### config.mk
export PLATFORM = asap7
export DESIGN_NAME = alu_arbiter
export DESIGN_NICKNAME = d
export VERILOG_FILES = /design/src/rtl/alu_arbiter.sv
export SDC_FILE = /design/constraint.sdc
export NUM_CORES = 1
export LEC_CHECK = 0
export BUFFER_PORTS_ARGS = -buffer_cell BUFx4_ASAP7_75t_R
export CAP_MARGIN = 25
export CORE_UTILIZATION = 25
export CORNER = BC
export CTS_BUF_LIST = BUFx16f_ASAP7_75t_R
export CTS_CLUSTER_DIAMETER = 5
export DETAILED_ROUTE_END_ITERATION = 16
export PLACE_DENSITY_LB_ADDON = 0.15
export SLEW_MARGIN = 20
export SYNTH_ARGS = -nofsm -noshare
export SYNTH_HDL_FRONTEND = slang
export SYNTH_SLANG_ARGS = --single-unit
### constraint.sdc
# times in ps, capacitances in fF
create_clock -name clk -period 190 [get_ports clk]
set_input_delay 28.5 -clock clk [delete_from_list [all_inputs] [get_ports clk]]
set_output_delay 28.5 -clock clk [all_outputs]
set_load 1 [all_outputs]
### src/rtl/alu_arbiter.sv
// Round-robin arbiter that shares one combinational ALU between the execute
// stage (requester 0) and the branch/address-compare unit (requester 1).
module alu_arbiter #(
  parameter int WIDTH   = 32,
  parameter int ALU_LAT = 1
) (
  input  logic             clk,
  input  logic             rst_n,
  input  logic             req0_valid,
  output logic             req0_ready,
  input  logic [3:0]       req0_aluc,
  input  logic [WIDTH-1:0] req0_a,
  input  logic [WIDTH-1:0] req0_b,
  output logic             rsp0_valid,
  input  logic             rsp0_ready,
  output logic [WIDTH-1:0] rsp0_r,
  output logic [3:0]       rsp0_flags,
  input  logic             req1_valid,
  output logic             req1_ready,
  input  logic [3:0]       req1_aluc,
  input  logic [WIDTH-1:0] req1_a,
  input  logic [WIDTH-1:0] req1_b,
  output logic             rsp1_valid,
  input  logic             rsp1_ready,
  output logic [WIDTH-1:0] rsp1_r,
  output logic [3:0]       rsp1_flags,
  output logic             alu_ctr,
  output logic [3:0]       alu_aluc,
  output logic [WIDTH-1:0] alu_a,
  output logic [WIDTH-1:0] alu_b,
  input  logic [WIDTH-1:0] alu_r,
  input  logic             alu_zero,
  input  logic             alu_carry,
  input  logic             alu_negative,
  input  logic             alu_overflow,
  output logic             busy
);

  typedef enum logic [1:0] {IDLE = 2'd0, ISSUE = 2'd1, RESP = 2'd2} state_t;

  localparam logic [2:0] LAT_INIT = 3'(ALU_LAT - 1);

  state_t           state_q, state_d;
  logic             last_grant_q, last_grant_d;
  logic             owner_q, owner_d;
  logic [2:0]       lat_cnt_q, lat_cnt_d;
  logic [3:0]       aluc_q, aluc_d;
  logic [WIDTH-1:0] a_q, a_d;
  logic [WIDTH-1:0] b_q, b_d;
  logic [WIDTH-1:0] r_q, r_d;
  logic [3:0]       flags_q, flags_d;
  logic             ctr_q, ctr_d;
  logic             busy_q, busy_d;
  logic             rsp0_valid_q, rsp0_valid_d;
  logic             rsp1_valid_q, rsp1_valid_d;
  logic             any_req;
  logic             grant;

  // Requester 1 wins only when alone or when requester 0 was served last.
  assign any_req    = req0_valid | req1_valid;
  assign grant      = req1_valid & (~req0_valid | ~last_grant_q);
  assign req0_ready = (state_q == IDLE) & req0_valid & ~grant;
  assign req1_ready = (state_q == IDLE) & grant;

  always_comb begin
    state_d      = state_q;
    last_grant_d = last_grant_q;
    owner_d      = owner_q;
    lat_cnt_d    = lat_cnt_q;
    aluc_d       = aluc_q;
    a_d          = a_q;
    b_d          = b_q;
    r_d          = r_q;
    flags_d      = flags_q;
    case (state_q)
      IDLE: begin
        if (any_req) begin
          aluc_d       = grant ? req1_aluc : req0_aluc;
          a_d          = grant ? req1_a : req0_a;
          b_d          = grant ? req1_b : req0_b;
          owner_d      = grant;
          last_grant_d = grant;
          lat_cnt_d    = LAT_INIT;
          state_d      = ISSUE;
        end
      end
      ISSUE: begin
        if (lat_cnt_q != 3'd0) begin
          lat_cnt_d = lat_cnt_q - 3'd1;
        end else begin
          r_d     = alu_r;
          flags_d = {alu_zero, alu_carry, alu_negative, alu_overflow};
          state_d = RESP;
        end
      end
      RESP: begin
        if (owner_q ? rsp1_ready : rsp0_ready) state_d = IDLE;
      end
      default: state_d = IDLE;
    endcase
    // Status outputs are registered from the next state so they align with it.
    ctr_d        = (state_d == ISSUE);
    busy_d       = (state_d != IDLE);
    rsp0_valid_d = (state_d == RESP) & ~owner_d;
    rsp1_valid_d = (state_d == RESP) & owner_d;
  end

  always_ff @(posedge clk or negedge rst_n) begin
    if (!rst_n) begin
      state_q      <= IDLE;
      last_grant_q <= 1'b1;
      owner_q      <= 1'b0;
      lat_cnt_q    <= 3'd0;
      aluc_q       <= 4'd0;
      a_q          <= '0;
      b_q          <= '0;
      r_q          <= '0;
      flags_q      <= 4'd0;
      ctr_q        <= 1'b0;
      busy_q       <= 1'b0;
      rsp0_valid_q <= 1'b0;
      rsp1_valid_q <= 1'b0;
    end else begin
      state_q      <= state_d;
      last_grant_q <= last_grant_d;
      owner_q      <= owner_d;
      lat_cnt_q    <= lat_cnt_d;
      aluc_q       <= aluc_d;
      a_q          <= a_d;
      b_q          <= b_d;
      r_q          <= r_d;
      flags_q      <= flags_d;
      ctr_q        <= ctr_d;
      busy_q       <= busy_d;
      rsp0_valid_q <= rsp0_valid_d;
      rsp1_valid_q <= rsp1_valid_d;
    end
  end

  assign alu_ctr    = ctr_q;
  assign alu_aluc   = aluc_q;
  assign alu_a      = a_q;
  assign alu_b      = b_q;
  assign busy       = busy_q;
  assign rsp0_valid = rsp0_valid_q;
  assign rsp1_valid = rsp1_valid_q;
  assign rsp0_r     = r_q;
  assign rsp1_r     = r_q;
  assign rsp0_flags = flags_q;
  assign rsp1_flags = flags_q;

endmodule

After elaboration in Yosys (flattened, before gate mapping)
Cells that the tools add are included.

word-level totals
  bits in registers = 115
  input bits = 178
  output and inout port bits = 146
  word-level logic and storage cells = 53

cells by class
  add/sub/neg operators = 1
  equality and inequality tests = 6
  multiplexer cells = 13
  bitwise logic cells = 13
  reduce and logical (&&, ||, !) cells = 7

operators by type and width
  operator                                                            number
  32-bit two-way mux                                                  2
  1-bit AND                                                           6
  2-bit two-way mux                                                   3
  3-bit two-way mux                                                   2
  2-bit one-hot mux with 3 select lines                               1
  3-bit one-hot mux with 2 select lines                               1
  1-bit NOT                                                           5
  2-bit by 1-bit == test with 1-bit output, second input constant     2
  2-bit == test, second input constant                                2
  4-bit two-way mux                                                   1
  2-bit inequality test, second input constant                        2
  2-bit AND reduction                                                 2
  2-bit nonzero test                                                  2
  1-bit two-way mux                                                   3
  3-bit AND reduction                                                 1
  3-bit nonzero test                                                  1
  3-bit by 1-bit subtractor with 3-bit output, second input constant  1
  2-bit logical NOT                                                   1
  1-bit OR                                                            2

Longest topological paths before layout
Gate-level depths: netlist of the first run.

  word-level depth = 7
  mapped depth = 7
  gate-level depth less buffers = 4

Worst setup path after synthesis of the first run
Ideal clock, no wire load.

  path kind = reg2reg
  from = register lat_cnt_q[1]
  to = register r_q[10] (netlist: rsp0_r[10])
  setup time = 14.6 ps
  arrival time = 153.6 ps
  required time = 175.4 ps
  slack = 21.8 ps
  stages on the path, launching flop included = 6
  path buffers = 2
  period minus slack after synthesis = 168.2 ps
  cell sequence = DFFASRHQNx1 > AND3x1 > AND3x1 > BUFx6f > BUFx3 > AO21x2

on the way
  cells in the longest elaborated chain, start to end = 3

ends and longest elaborated chain
  element                        line  RTL
  start, declared                46    logic [2:0] lat_cnt_q, lat_cnt_d;
  start signal, assigned         127   lat_cnt_q <= lat_cnt_d;
  3-bit nonzero test             88    if (lat_cnt_q != 3'd0) begin
  1-bit NOT (no line)            -
  2-bit AND reduction (no line)  -
  end signal, assigned           131   r_q <= r_d;
  end, declared                  50    logic [WIDTH-1:0] r_q, r_d;

No other way between the ends.
A chain may end at the register's enable or synchronous reset.

Worst setup path in the final report of the first run
  from = register state_q[0]
  to = output port req1_ready

on the way
  cells in the longest elaborated chain, start to end = 2

ends and longest elaborated chain
  element                 line  RTL
  start, declared         43    state_t state_q, state_d;
  start signal, assigned  124   state_q <= state_d;
  2-bit logical NOT       63    assign req1_ready = (state_q == IDLE) & grant;
  1-bit AND               63
  end, declared           19    output logic req1_ready,

No other way between the ends.

==> key figures, run 1 <==
Floorplan
  – # IOs: 324
  – Starting Density: about 25%
  – Area of the die: 426 um^2
  – Core area: ~340 um^2
  – Die X: ~21 um
  – Chip height: just over 20 um
  – Rows: 68

Timing
  – RSZ-0062 raised after global routing: false
  – Final Hold Viols: 0
  – Setup TNS: 0 ps
  – Clk_skew: approximately 4.4 ps
  – Final period util: between 90% and 100%
  – Worst Tran Pin Value: between 80 and 90 ps
  – Worst-case hold slack: about 1.4 ps
  – Final setup viols: 0
  – Max Clk Rate: 5450 MHz
  – Final Slew Violations: 0
  – Relative slew slack: 73.0%
  – Fin crit period: approximately 180 ps

Drt
  – DR WL M3: a little over 1000 um
  – Via count: between 7k and 8k
  – Drt drc: 0
  – Initial DRC count: between 60 and 70
  – M4 Routed Length: between 200 and 300 um
  – Vias/cell: 5.83
  – First-pass iteration count of the detailed router: 3
  – Routed wire length per instance: between 2 and 2.5 um
  – Final ANT Viol Nets: 0
  – Post-Route WL: ~2600 um
  – DRT M2 WL: between 1000 and 1500 um

Logic synthesis
  – Sequential area share after synthesis: 49.7%
  – Avg Cell Area, Syn: between 0.1 and 0.15 um^2
  – Synthesized area: between 80 and 90 um^2
  – Yosys warns: 1
  – Xor/xnor share of the synthesized area: 0%
  – Largest family of logic cells by synthesized area: compound AO/OA/AOI/OAI gates
  – Area leader, netlist: DFFASRHQNx1
  – Simple-gate portion of the synthesized area: between 10% and 20%
  – Synth Register Bits: 114
  – Compound-cell area share of the yosys netlist: between 20% and 30%
  – Synth area leaders: DFFASRHQNx1 50%, OA22x2 11%, AO21x1 7.8%, AND2x2 7.4%, INVx1 5.6%
  – Adder-Cell Fraction of Synth Area: 0%
  – Netlist cell types: 24
  – Gate Count Post-Synth: 611
  – Yosys top cell area share: 49.7%

Worst setup path
  – CP Data Required Time: between 150 and 200 ps
  – Cell breakdown of the critical path: AND2x4, AND2x2, BUFx4
  – R2R setup slack: 11 ps
  – FF-to-FF Start: last_grant_q
  – Crit Path Max Fanout: 4
  – Critical path endpoint category: output port
  – Max stage delay on crit path: ~53 ps
  – Startpoint types: flop
  – CP arrival: around 150 ps
  – Worst setup path start: state_q[0]
  – Slowest-stage cell, CP: DFFASRHQNx1
  – WS Path Type: flop to output port

Status
  – Status: complete, no violations

Place
  – Detailed Place HPWL: just under 2000 um
  – Gpl congestion: about 0.55
  – Port Buffers: 323
  – Dpl cells: about 1.1k
  – Post-DP Area: 125 um^2

Flow run
  – Max-cap violations: 0

Pwr
  – Int Power: around 4.5 mW
  – Comb power frac: between 50% and 60%
  – Sw Pwr: 2.03 mW
  – Sequential power share: between 20% and 30%
  – Switching Fraction: between 30% and 40%
  – Clock power frac: around a fifth
  – Leak: approximately 72 nW
  – Max VDD drop: between 10 and 15 mV
  – Power density over the cells: about 48,000 nW/um^2

Finish
  – Final instance area: approximately 140 um^2
  – Share of cells above drive strength 1: a little under three fifths
  – Antenna Cells: 0
  – Post-Layout Cell Count: around 1.2k
  – Final-stage net count: 1,239
  – Final core occ: between 30% and 40%
  – Layout area overhead: 55.6%

Clock tree
  – CTS tree: done
  – Clk root buf: BUFx16f
  – Skew-Pair Late Insertion Delay: 47 ps
  – Num CTS Buffers: 17
  – Deepest clock path buffer count: 2
  – Clk pin slew, worst setup/hold paths: about 9.0 ps
  – H-tree depth: 4
  – Clock Sinks: ~110

GRT
  – Final global-route overflow total: 0
  – First-pass GRT wire length: slightly below 4000 um
  – Vias in the first global route: 7,115
  – GRT Overall Usage: 7.37%
  – Largest net degree at the start of global routing: 34

Hold path
  – Hold Crit Class: primary input to async pin
==> sequential cells by signal, indices dropped and copies added (netlist names) <==
| signal | cells |
|---|---|
| rsp0_r | 32 |
| busy | 1 |
| alu_b | 32 |
| rsp1_valid | 1 |
| rsp0_flags | 4 |
| state_q | 2 |
| alu_a | 32 |
| alu_aluc | 4 |
| owner_q | 1 |
| rsp0_valid | 1 |
| lat_cnt_q | 3 |
| last_grant_q | 1 |
==> cells by family (layout without fill, tap and decap cells) <==
group	count (synthesis)	in the layout
AOI/OAI and AO/OA	187	187
DFF	114	114
and+or+nand+nor	123	123
other	1	114
buffers and inverters	186	536
==> worst max-delay path: cells and delay by family, from the launching register on <==
kind | cells | cell delay [ps]
flip-flops | 1 | 53
buffers and inverters | 1 | 18
AND/OR/NAND/NOR | 2 | 37
==> layout by cell type, fill, tap and decap left out, drive strengths merged <==
master	Yosys	final
AND2	74	74
AND3	4	4
AO21	107	107
AOI21	1	1
BUF	74	409
CKINVDC	0	1
DFFASRHQN	114	114
INV	112	126
NAND2	4	4
NOR2	38	38
OA21	3	3
OA211	1	1
OA22	68	68
OA222	1	1
OAI21	4	4
OAI22	2	2
OR2	1	1
OR3	2	2
TIEHI	1	114
==> final cells by class <==
class,instances,area (um^2)
Fill cell,1753,206
Tie cell,114,4.99
Multi-Input combinational cell,310,32.2
Timing Repair Buffer,392,38.9
Clock buffer,17,5.45
Tap cell,136,3.97
Sequential cell,114,43.2
Inverter,112,4.91
Clock inverter,15,1.52
==> final timing paths <==
kind	end	cells after the start
min reg2reg	owner_q	1
max in group asynchronous	alu_a[2]	3
max	req1_ready	3
max reg2reg	alu_a[4]	6
min	alu_a[20]	2
min in group clk	last_grant_q	3
==> power groups by stage <==
stage / sequential, mW / clock [mW] / combinational (mW)
final: 1.80 / 1.38 / 3.31
after global routing: 1.82 / 1.44 / 3.49
after CTS: 1.80 / 1.40 / 3.35
after detailed placement: 1.82 / 0 / 3.29
after global placement: 1.82 / 0 / 3.29
after floorplan: 1.79 / 0 / 2.16
==> synthesized netlist by cell type <==
library cell  number
OAI22x1            2
BUFx2             57
NOR2x1            38
AND2x2            73
AND3x1             4
BUFx12f            3
INVx2              1
AO21x1            77
NAND2x1            4
OR3x1              2
OAI21x1            4
AOI21x1            1
OA222x2            1
DFFASRHQNx1      114
BUFx6f             9
OR2x2              1
OA211x2            1
OA21x2             3
AND2x4             1
INVx1            111
AO21x2            30
BUFx3              5
TIEHIx1            1
OA22x2            68
==> per-layer routing <==
metal,up-vias,part of all wire (%),GRT usage [%]
M7,-,0,0
M6,0,0,0
M5,0,8.9,4.40
M4,174,11,4.12
M3,480,40,12.2
M2,3690,39,16.2
M1,2710,-,-
==> what timing repair did <==
item                                    4_1_cts  5_1_grt
hold endpoints to repair                     63        0
endpoints found under the setup margin        2        2
pin swaps                                     2        1
setup buffers                                 3        2
gates resized for setup                       4        0
hold buffers                                 37        0
==> stage by stage <==
step | total power [mW] | setup slack [ps]
after floorplan | 3.95 | 21.8
after global placement | 5.11 | 19.2
after detailed placement | 5.11 | 17.7
after CTS | 6.55 | 1.28
after global routing | 6.74 | 0.220
final | 6.49 | 6.64
Power figures use the tool's default switching activity.
==> run 2: changes to the inputs <==
==> constraint.sdc (replaced) <==
# times in ps, capacitances in fF
create_clock -name clk -period 180 [get_ports clk]
set_input_delay 36 -clock clk [delete_from_list [all_inputs] [get_ports clk]]
set_output_delay 36 -clock clk [all_outputs]
set_load 1 [all_outputs]
==> run 2 against run 1 <==
  * The run now ends with negative setup slack unresolved
  * Critical path depth rose by 1
  * Wire length fell by 1.0%
  * Register-to-register slack got worse by 15 ps
  * Cell count fell by 1.9%
  * Largest cell class unchanged
  * Sequential share of layout area increased by 0.16 points
  * Critical endpoint is now req0_ready
  * Die area unchanged
  * Non-clock buffer count shrank 23
  * Worst hold slack better by 6.3 ps
  * Design area shrank 0.49%
  * Clock skew rose by 0.29 ps
==> key figures, run 2 (same netlist as run 1, synthesis figures left out) <==
Status
  – Status: finished with violations
  – Failing checks: negative setup slack

Hold path
  – Hold path startpoint: alu_r[29]
  – Hold Crit Class: primary input to flop

Floorplan
  – Chip height: 20.6 um (unchanged)
  – Area of the die: 426 um^2 (unchanged)
  – Rows: 68 (unchanged)
  – # IOs: 324 (unchanged)
  – Die X: 20.6 um (unchanged)
  – Core area: 341 um^2 (unchanged)
  – Starting Density: 25.5% (unchanged)

Drt
  – Initial DRC count: 106 (+74%)
  – Vias/cell: 5.88 (+0.81%)
  – Via count: 6,976 (-1.1%)
  – Routed wire length per instance: 2.14 um (+0.90%)
  – Drt drc: 0 (unchanged)
  – Final ANT Viol Nets: 0 (unchanged)
  – First-pass iteration count of the detailed router: 4 (+1)
  – Post-Route WL: 2540 um (-1.0%)

Worst setup path
  – Crit Path Max Fanout: 3 (-1)
  – Max stage delay on crit path: 47 ps (-6 ps)
  – Cell breakdown of the critical path: BUFx3, NAND2x2, AND2x4, BUFx6f
  – FF-to-FF Start: state_q[0]
  – Critical Path Sink: req0_ready
  – Critical Path Stages: 4 (+1)
  – Startpoint types: flop
  – Worst setup path start: last_grant_q
  – Cell family with most CP delay: flip-flops
  – Reg2reg end: alu_a[7]
  – Slowest-stage cell, CP: DFFASRHQNx1
  – Worst-case reg-to-reg path depth: 6 (unchanged)
  – Critical path endpoint category: output port
  – CP Data Required Time: 144 ps (-18 ps)
  – CP bufs+invs: 2 (+1)
  – R2R setup slack: -5 ps (-15 ps)
  – WS Path Type: flop to output port
  – CP arrival: 151 ps (-4 ps)

Finish
  – Commonest non-fill, non-tap cell in the layout: BUFx4
  – Most frequent cells in the layout: 320 x BUFx4, 114 x DFFASRHQNx1, 114 x TIEHIx1
  – Antenna Cells: 0 (unchanged)
  – Post-Layout Cell Count: 1,187 (-1.9%)
  – Final core occ: 39.4% (-0.19 points)
  – Share of cells above drive strength 1: 55.4% (-0.96 points)
  – Final instance area: 134 um^2 (-0.49%)
  – Layout area overhead: 54.8%
  – Final-stage net count: 1,216 (-1.9%)
  – Fill count: 1,712 (-2.3%)

Pwr
  – Sequential power share: 27.2% (-0.5 points)
  – Power density over the cells: 51,600 nW/um^2 (+7.5%)
  – Comb power frac: 52.7% (+1.6 points)
  – Clock power frac: 20.1% (-1.2 points)
  – Switching Fraction: 30.7% (-0.60 points)
  – Max VDD drop: 13.3 mV (+19%)
  – Final Power: 6.94 mW (+6.9%)
  – Int Power: 4.81 mW (+7.9%)
  – Leak: 72.7 nW (+0.88%)
  – Sw Pwr: 2.13 mW (+4.9%)

Timing
  – Fin crit period: between 150 and 200 ps
  – Final period util: 104%
  – Final setup viols: 46 (+46)
  – Worst-case hold slack: 7.68 ps (+6.31 ps)
  – RSZ-0062 raised after global routing: true
  – Final Hold Viols: 0 (unchanged)
  – Setup TNS: -98.6 ps (-98.6 ps)
  – Relative slew slack: 70.6% (-2.4 points)
  – Clk_skew: 4.70 ps (+0.287 ps)
  – Worst Tran Pin Value: 94.2 ps (+7.64 ps)
  – PnR worst setup slack: -7.23 ps (-13.9 ps)
  – Final Slew Violations: 0 (unchanged)
  – Max Clk Rate: roughly 5300 MHz

Flow run
  – Max-cap violations: 0 (unchanged)

Clock tree
  – H-tree depth: 4 (unchanged)
  – Clock Sinks: 114 (unchanged)
  – Clk root buf: BUFx16f
  – Deepest clock path buffer count: 2 (unchanged)
  – CTS tree: done
  – Num CTS Buffers: 17 (unchanged)
  – Skew-Pair Late Insertion Delay: 48 ps (about the same)
  – Clk pin slew, worst setup/hold paths: 10 ps (about the same)

Place
  – Post-DP Area: 126 um^2 (+0.68%)
  – Dpl ws: 12.0 ps (-5.61 ps)
  – Port Buffers: 323 (unchanged)
  – Dpl cells: 1,141 (+0.44%)
  – Detailed Place HPWL: 1970 um (-0.40%)
  – Gpl congestion: 0.554 (+0.13%)

GRT
  – Largest net degree at the start of global routing: 36 (+5.9%)
  – GRT Overall Usage: 7.28% (-0.093 points)
  – First-pass GRT wire length: 3840 um (-1.2%)
  – Final global-route overflow total: 0 (unchanged)
  – Vias in the first global route: 6,991 (-1.7%)
==> run 2: worst reg2reg max path, stage by stage, from the launching register on <==
cell	delay (ps)
DFFASRHQNx1	43
BUFx3	17
AND2x4	15
BUFx6f	12
OA21x2	32
BUFx12f	24
OA22x2	27
==> run 2: routing by layer <==
metal	wire length, um	GRT usage (%)
M2	989	15.7
M3	1060	12.2
M4	300	4.63
M5	191	3.88
M6	0	0
M7	0	0
==> run 2: power by group through the flow <==
stage	registers, mW	logic [mW]	clock network (mW)
floorplan	1.89	2.28	0
global placement	1.92	3.53	0
detailed placement	1.91	3.53	0
CTS	1.90	3.63	1.42
global route	1.92	3.83	1.46
finish	1.89	3.66	1.39
==> run 2: area by class of cell <==
| class | count | area (um^2) | area share [%] |
|---|---|---|---|
| tap | 136 | 3.97 | 2.95 |
| clock buffer | 17 | 5.45 | 4.06 |
| inverter | 112 | 4.94 | 3.68 |
| multi-input combinational | 310 | 32.4 | 24.1 |
| sequential | 114 | 43.2 | 32.1 |
| clock inverter | 15 | 0.991 | 0.737 |
| tie | 114 | 4.99 | 3.71 |
| timing repair buffer | 369 | 38.5 | 28.6 |
==> run 2: worst min path at each step <==
stage | endpoint | slack (ps) | cells after the start
2_1_floorplan | last_grant_q | 10 | 0
3_3_place_gp | owner_q | 45 | 1
3_5_place_dp | owner_q | 45 | 1
4_1_cts | rsp0_r[29] | 3 | 2
5_1_grt | rsp0_r[29] | 5 | 2
6_report | rsp0_r[29] | 8 | 2
==> run 2: what timing repair did <==
action                                  CTS  global route
setup buffers                             9             4
endpoints found under the hold margin     3             0
pin swaps                                 4             8
endpoints found under the setup margin    2           102
hold buffers                              1             0
resized for setup                        11            11
==> run 3: changes to the inputs <==
==> constraint.sdc (replaced) <==
# times in ps, capacitances in fF
create_clock -name clk -period 170 [get_ports clk]
set_input_delay 34 -clock clk [delete_from_list [all_inputs] [get_ports clk]]
set_output_delay 34 -clock clk [all_outputs]
set_load 1 [all_outputs]
==> run 3 against run 2 <==
  * The flow still finishes with violations (negative setup slack)
  * Register-to-register slack worse by 13 ps
  * Combinational power rose by 13%
  * Worst hold slack worse by 1.4 ps
  * Non-clock buffer count is 17 higher
  * Clock power up 5%
  * Clock-buffer cell count unchanged
  * Global-route usage up 0.070 points
  * Sequential share of layout area down 0.63 points
  * Setup slack got worse by 11 ps
  * Die area stayed put
  * Clock skew is 1.2 ps lower
  * Core utilization rose by 0.79 points
  * Largest cell class unchanged
==> key figures, run 3 (same netlist as run 1, synthesis figures left out) <==
Floorplan
  – Chip height: 20.6 um (unchanged)
  – Area of the die: 426 um^2 (unchanged)
  – Starting Density: 25.5% (unchanged)
  – # IOs: 324 (unchanged)
  – Core area: 341 um^2 (unchanged)
  – Die X: 20.6 um (unchanged)
  – Rows: 68 (unchanged)

Timing
  – Worst-case hold slack: 6.25 ps (-1.42 ps)
  – Max Clk Rate: around 5300 MHz
  – PnR worst setup slack: -18.3 ps (-11.1 ps)
  – Final Hold Viols: 0 (unchanged)
  – Final period util: 111%
  – Final Slew Violations: 0 (unchanged)
  – Fin crit period: roughly 190 ps
  – Clk_skew: 3.49 ps (-1.21 ps)
  – Final setup viols: 91 (+98%)
  – Setup TNS: -963 ps (-864 ps)
  – RSZ-0062 raised after global routing: true
  – Worst Tran Pin Value: 76.0 ps (-18.2 ps)
  – Relative slew slack: 76.3% (+5.7 points)

Pwr
  – Final Power: 7.61 mW (+9.7%)
  – Sequential power share: 26.3% (-0.9 points)
  – Power density over the cells: 55,500 nW/um^2 (+7.5%)
  – Comb power frac: 54.5% (+1.8 points)
  – Clock power frac: 19.2% (-0.9 points)
  – Max VDD drop: 12.3 mV (-7.2%)
  – Leak: 75.7 nW (+4.1%)
  – Sw Pwr: 2.31 mW (+8.6%)
  – Int Power: 5.30 mW (+10%)
  – Switching Fraction: 30.4% (-0.31 points)

Place
  – Port Buffers: 323 (unchanged)
  – Dpl cells: 1,145 (+0.35%)
  – Gpl congestion: 0.549 (-0.99%)
  – Dpl ws: 4.23 ps (-7.82 ps)
  – Detailed Place HPWL: 2000 um (+1.4%)

Worst setup path
  – CP Data Required Time: 136 ps (-8 ps)
  – Cell breakdown of the critical path: BUFx6f, AND3x1, AND2x2, BUFx6f
  – Startpoint types: flop
  – Worst path most repeated cell: BUFx6f
  – R2R setup slack: -18 ps (-13 ps)
  – WS Path Type: flop to output port
  – Slowest-stage cell, CP: DFFASRHQNx1
  – Critical path endpoint category: output port
  – Max stage delay on crit path: 44 ps (-3 ps)
  – CP bufs+invs: 2 (unchanged)
  – Cell family with most CP delay: flip-flops
  – CP arrival: 154 ps (+3 ps)
  – Crit Path Max Fanout: 2 (-1)

Clock tree
  – CTS tree: done
  – H-tree depth: 4 (unchanged)
  – Clk pin slew, worst setup/hold paths: 8 ps (-2 ps)
  – Deepest clock path buffer count: 2 (unchanged)
  – Skew-Pair Late Insertion Delay: 46 ps (-2 ps)
  – Clk root buf: BUFx16f
  – Num CTS Buffers: 17 (unchanged)
  – Clock Sinks: 114 (unchanged)

GRT
  – Largest net degree at the start of global routing: 35 (-2.8%)
  – Vias in the first global route: 6,906 (-1.2%)
  – Final global-route overflow total: 0 (unchanged)
  – First-pass GRT wire length: 3890 um (+1.4%)
  – GRT Overall Usage: 7.35% (+0.070 points)

Finish
  – Layout area overhead: 57.9%
  – Final-stage net count: 1,233 (+1.4%)
  – Commonest non-fill, non-tap cell in the layout: BUFx4
  – Share of cells above drive strength 1: 55.9% (+0.48 points)
  – Most frequent cells in the layout: 320 x BUFx4, 114 x DFFASRHQNx1, 114 x TIEHIx1
  – Post-Layout Cell Count: 1,203 (+1.3%)
  – Antenna Cells: 0 (unchanged)

Drt
  – Initial DRC count: 93 (-12%)
  – Routed wire length per instance: 2.19 um (+2.5%)
  – Final ANT Viol Nets: 0 (unchanged)
  – First-pass iteration count of the detailed router: 3 (-1)
  – Via count: 7,168 (+2.8%)
  – DRT M2 WL: 1020 um (+3.2%)
  – Post-Route WL: 2640 um (+3.9%)
  – M4 Routed Length: 308 um (+2.7%)
  – DR WL M3: 1100 um (+4.5%)
  – Drt drc: 0 (unchanged)
  – Vias/cell: 5.96 (+1.4%)

Status
  – Status: finished with violations
  – Failing checks: negative setup slack

Hold path
  – Hold Crit Class: primary input to async pin

Flow run
  – Max-cap violations: 0 (unchanged)
-- run 3: worst register-to-register path: cells and delay by family, from the launching register on --
kind | cells | stage delay (ps)
simple gates | 1 | 16
buf+inv | 4 | 70
compound gates | 3 | 54
flops | 1 | 43
-- run 3: power by group through the flow --
stage	registers [mW]	logic (mW)	clock network [mW]
after floorplan	2.01	2.41	0
after global placement	2.02	3.79	0
after detailed placement	2.03	3.79	0
after CTS	2.01	3.89	1.48
after global routing	2.03	4.35	1.52
final	2.00	4.15	1.46
-- run 3: through the flow --
step           util, %  instance area (um^2)
5_1_grt           40.2                   137
4_1_cts           39.2                   134
2_1_floorplan        -                  91.8
6_report          40.2                   137
3_3_place_gp      37.0                   126
3_5_place_dp      37.0                   126
-- run 3: timing repair --
item / CTS / global route
gates cloned: 0 / 8
endpoints found under the hold margin: 11 / 0
setup buffers: 6 / 12
resized for setup: 16 / 36
setup endpoints to repair: 3 / 88
hold buffers: 1 / 0
pin swaps: 14 / 11
-- run 3: area by class of cell --
class	instances	area, um^2
Sequential cell	114	43.2
Clock inverter	14	0.919
Tie cell	114	4.99
Inverter	112	4.94
Tap cell	136	3.97
Timing Repair Buffer	386	41.4
Fill cell	1732	204
Multi-Input combinational cell	310	32.2
Clock buffer	17	5.45
-- run 3: per-layer routing --
metal / share of wire, % / global-route usage (%)
M3: 42 / 12.5
M6: 0 / 0
M7: 0 / 0
M5: 7.7 / 3.86
M2: 39 / 15.9
M4: 12 / 4.45
-- run 3: path summary, 6_finish.rpt --
| path | cells past startpoint | end | from |
|---|---|---|---|
| max in group asynchronous | 3 | rsp0_r[29] | rst_n |
| max | 4 | req0_ready | state_q[1] |
| min in group clk | 2 | rsp0_r[30] | alu_r[30] |
| min | 2 | alu_a[27] | rst_n |
| max reg2reg | 8 | alu_a[4] | state_q[0] |
| min reg2reg | 1 | owner_q | owner_q |
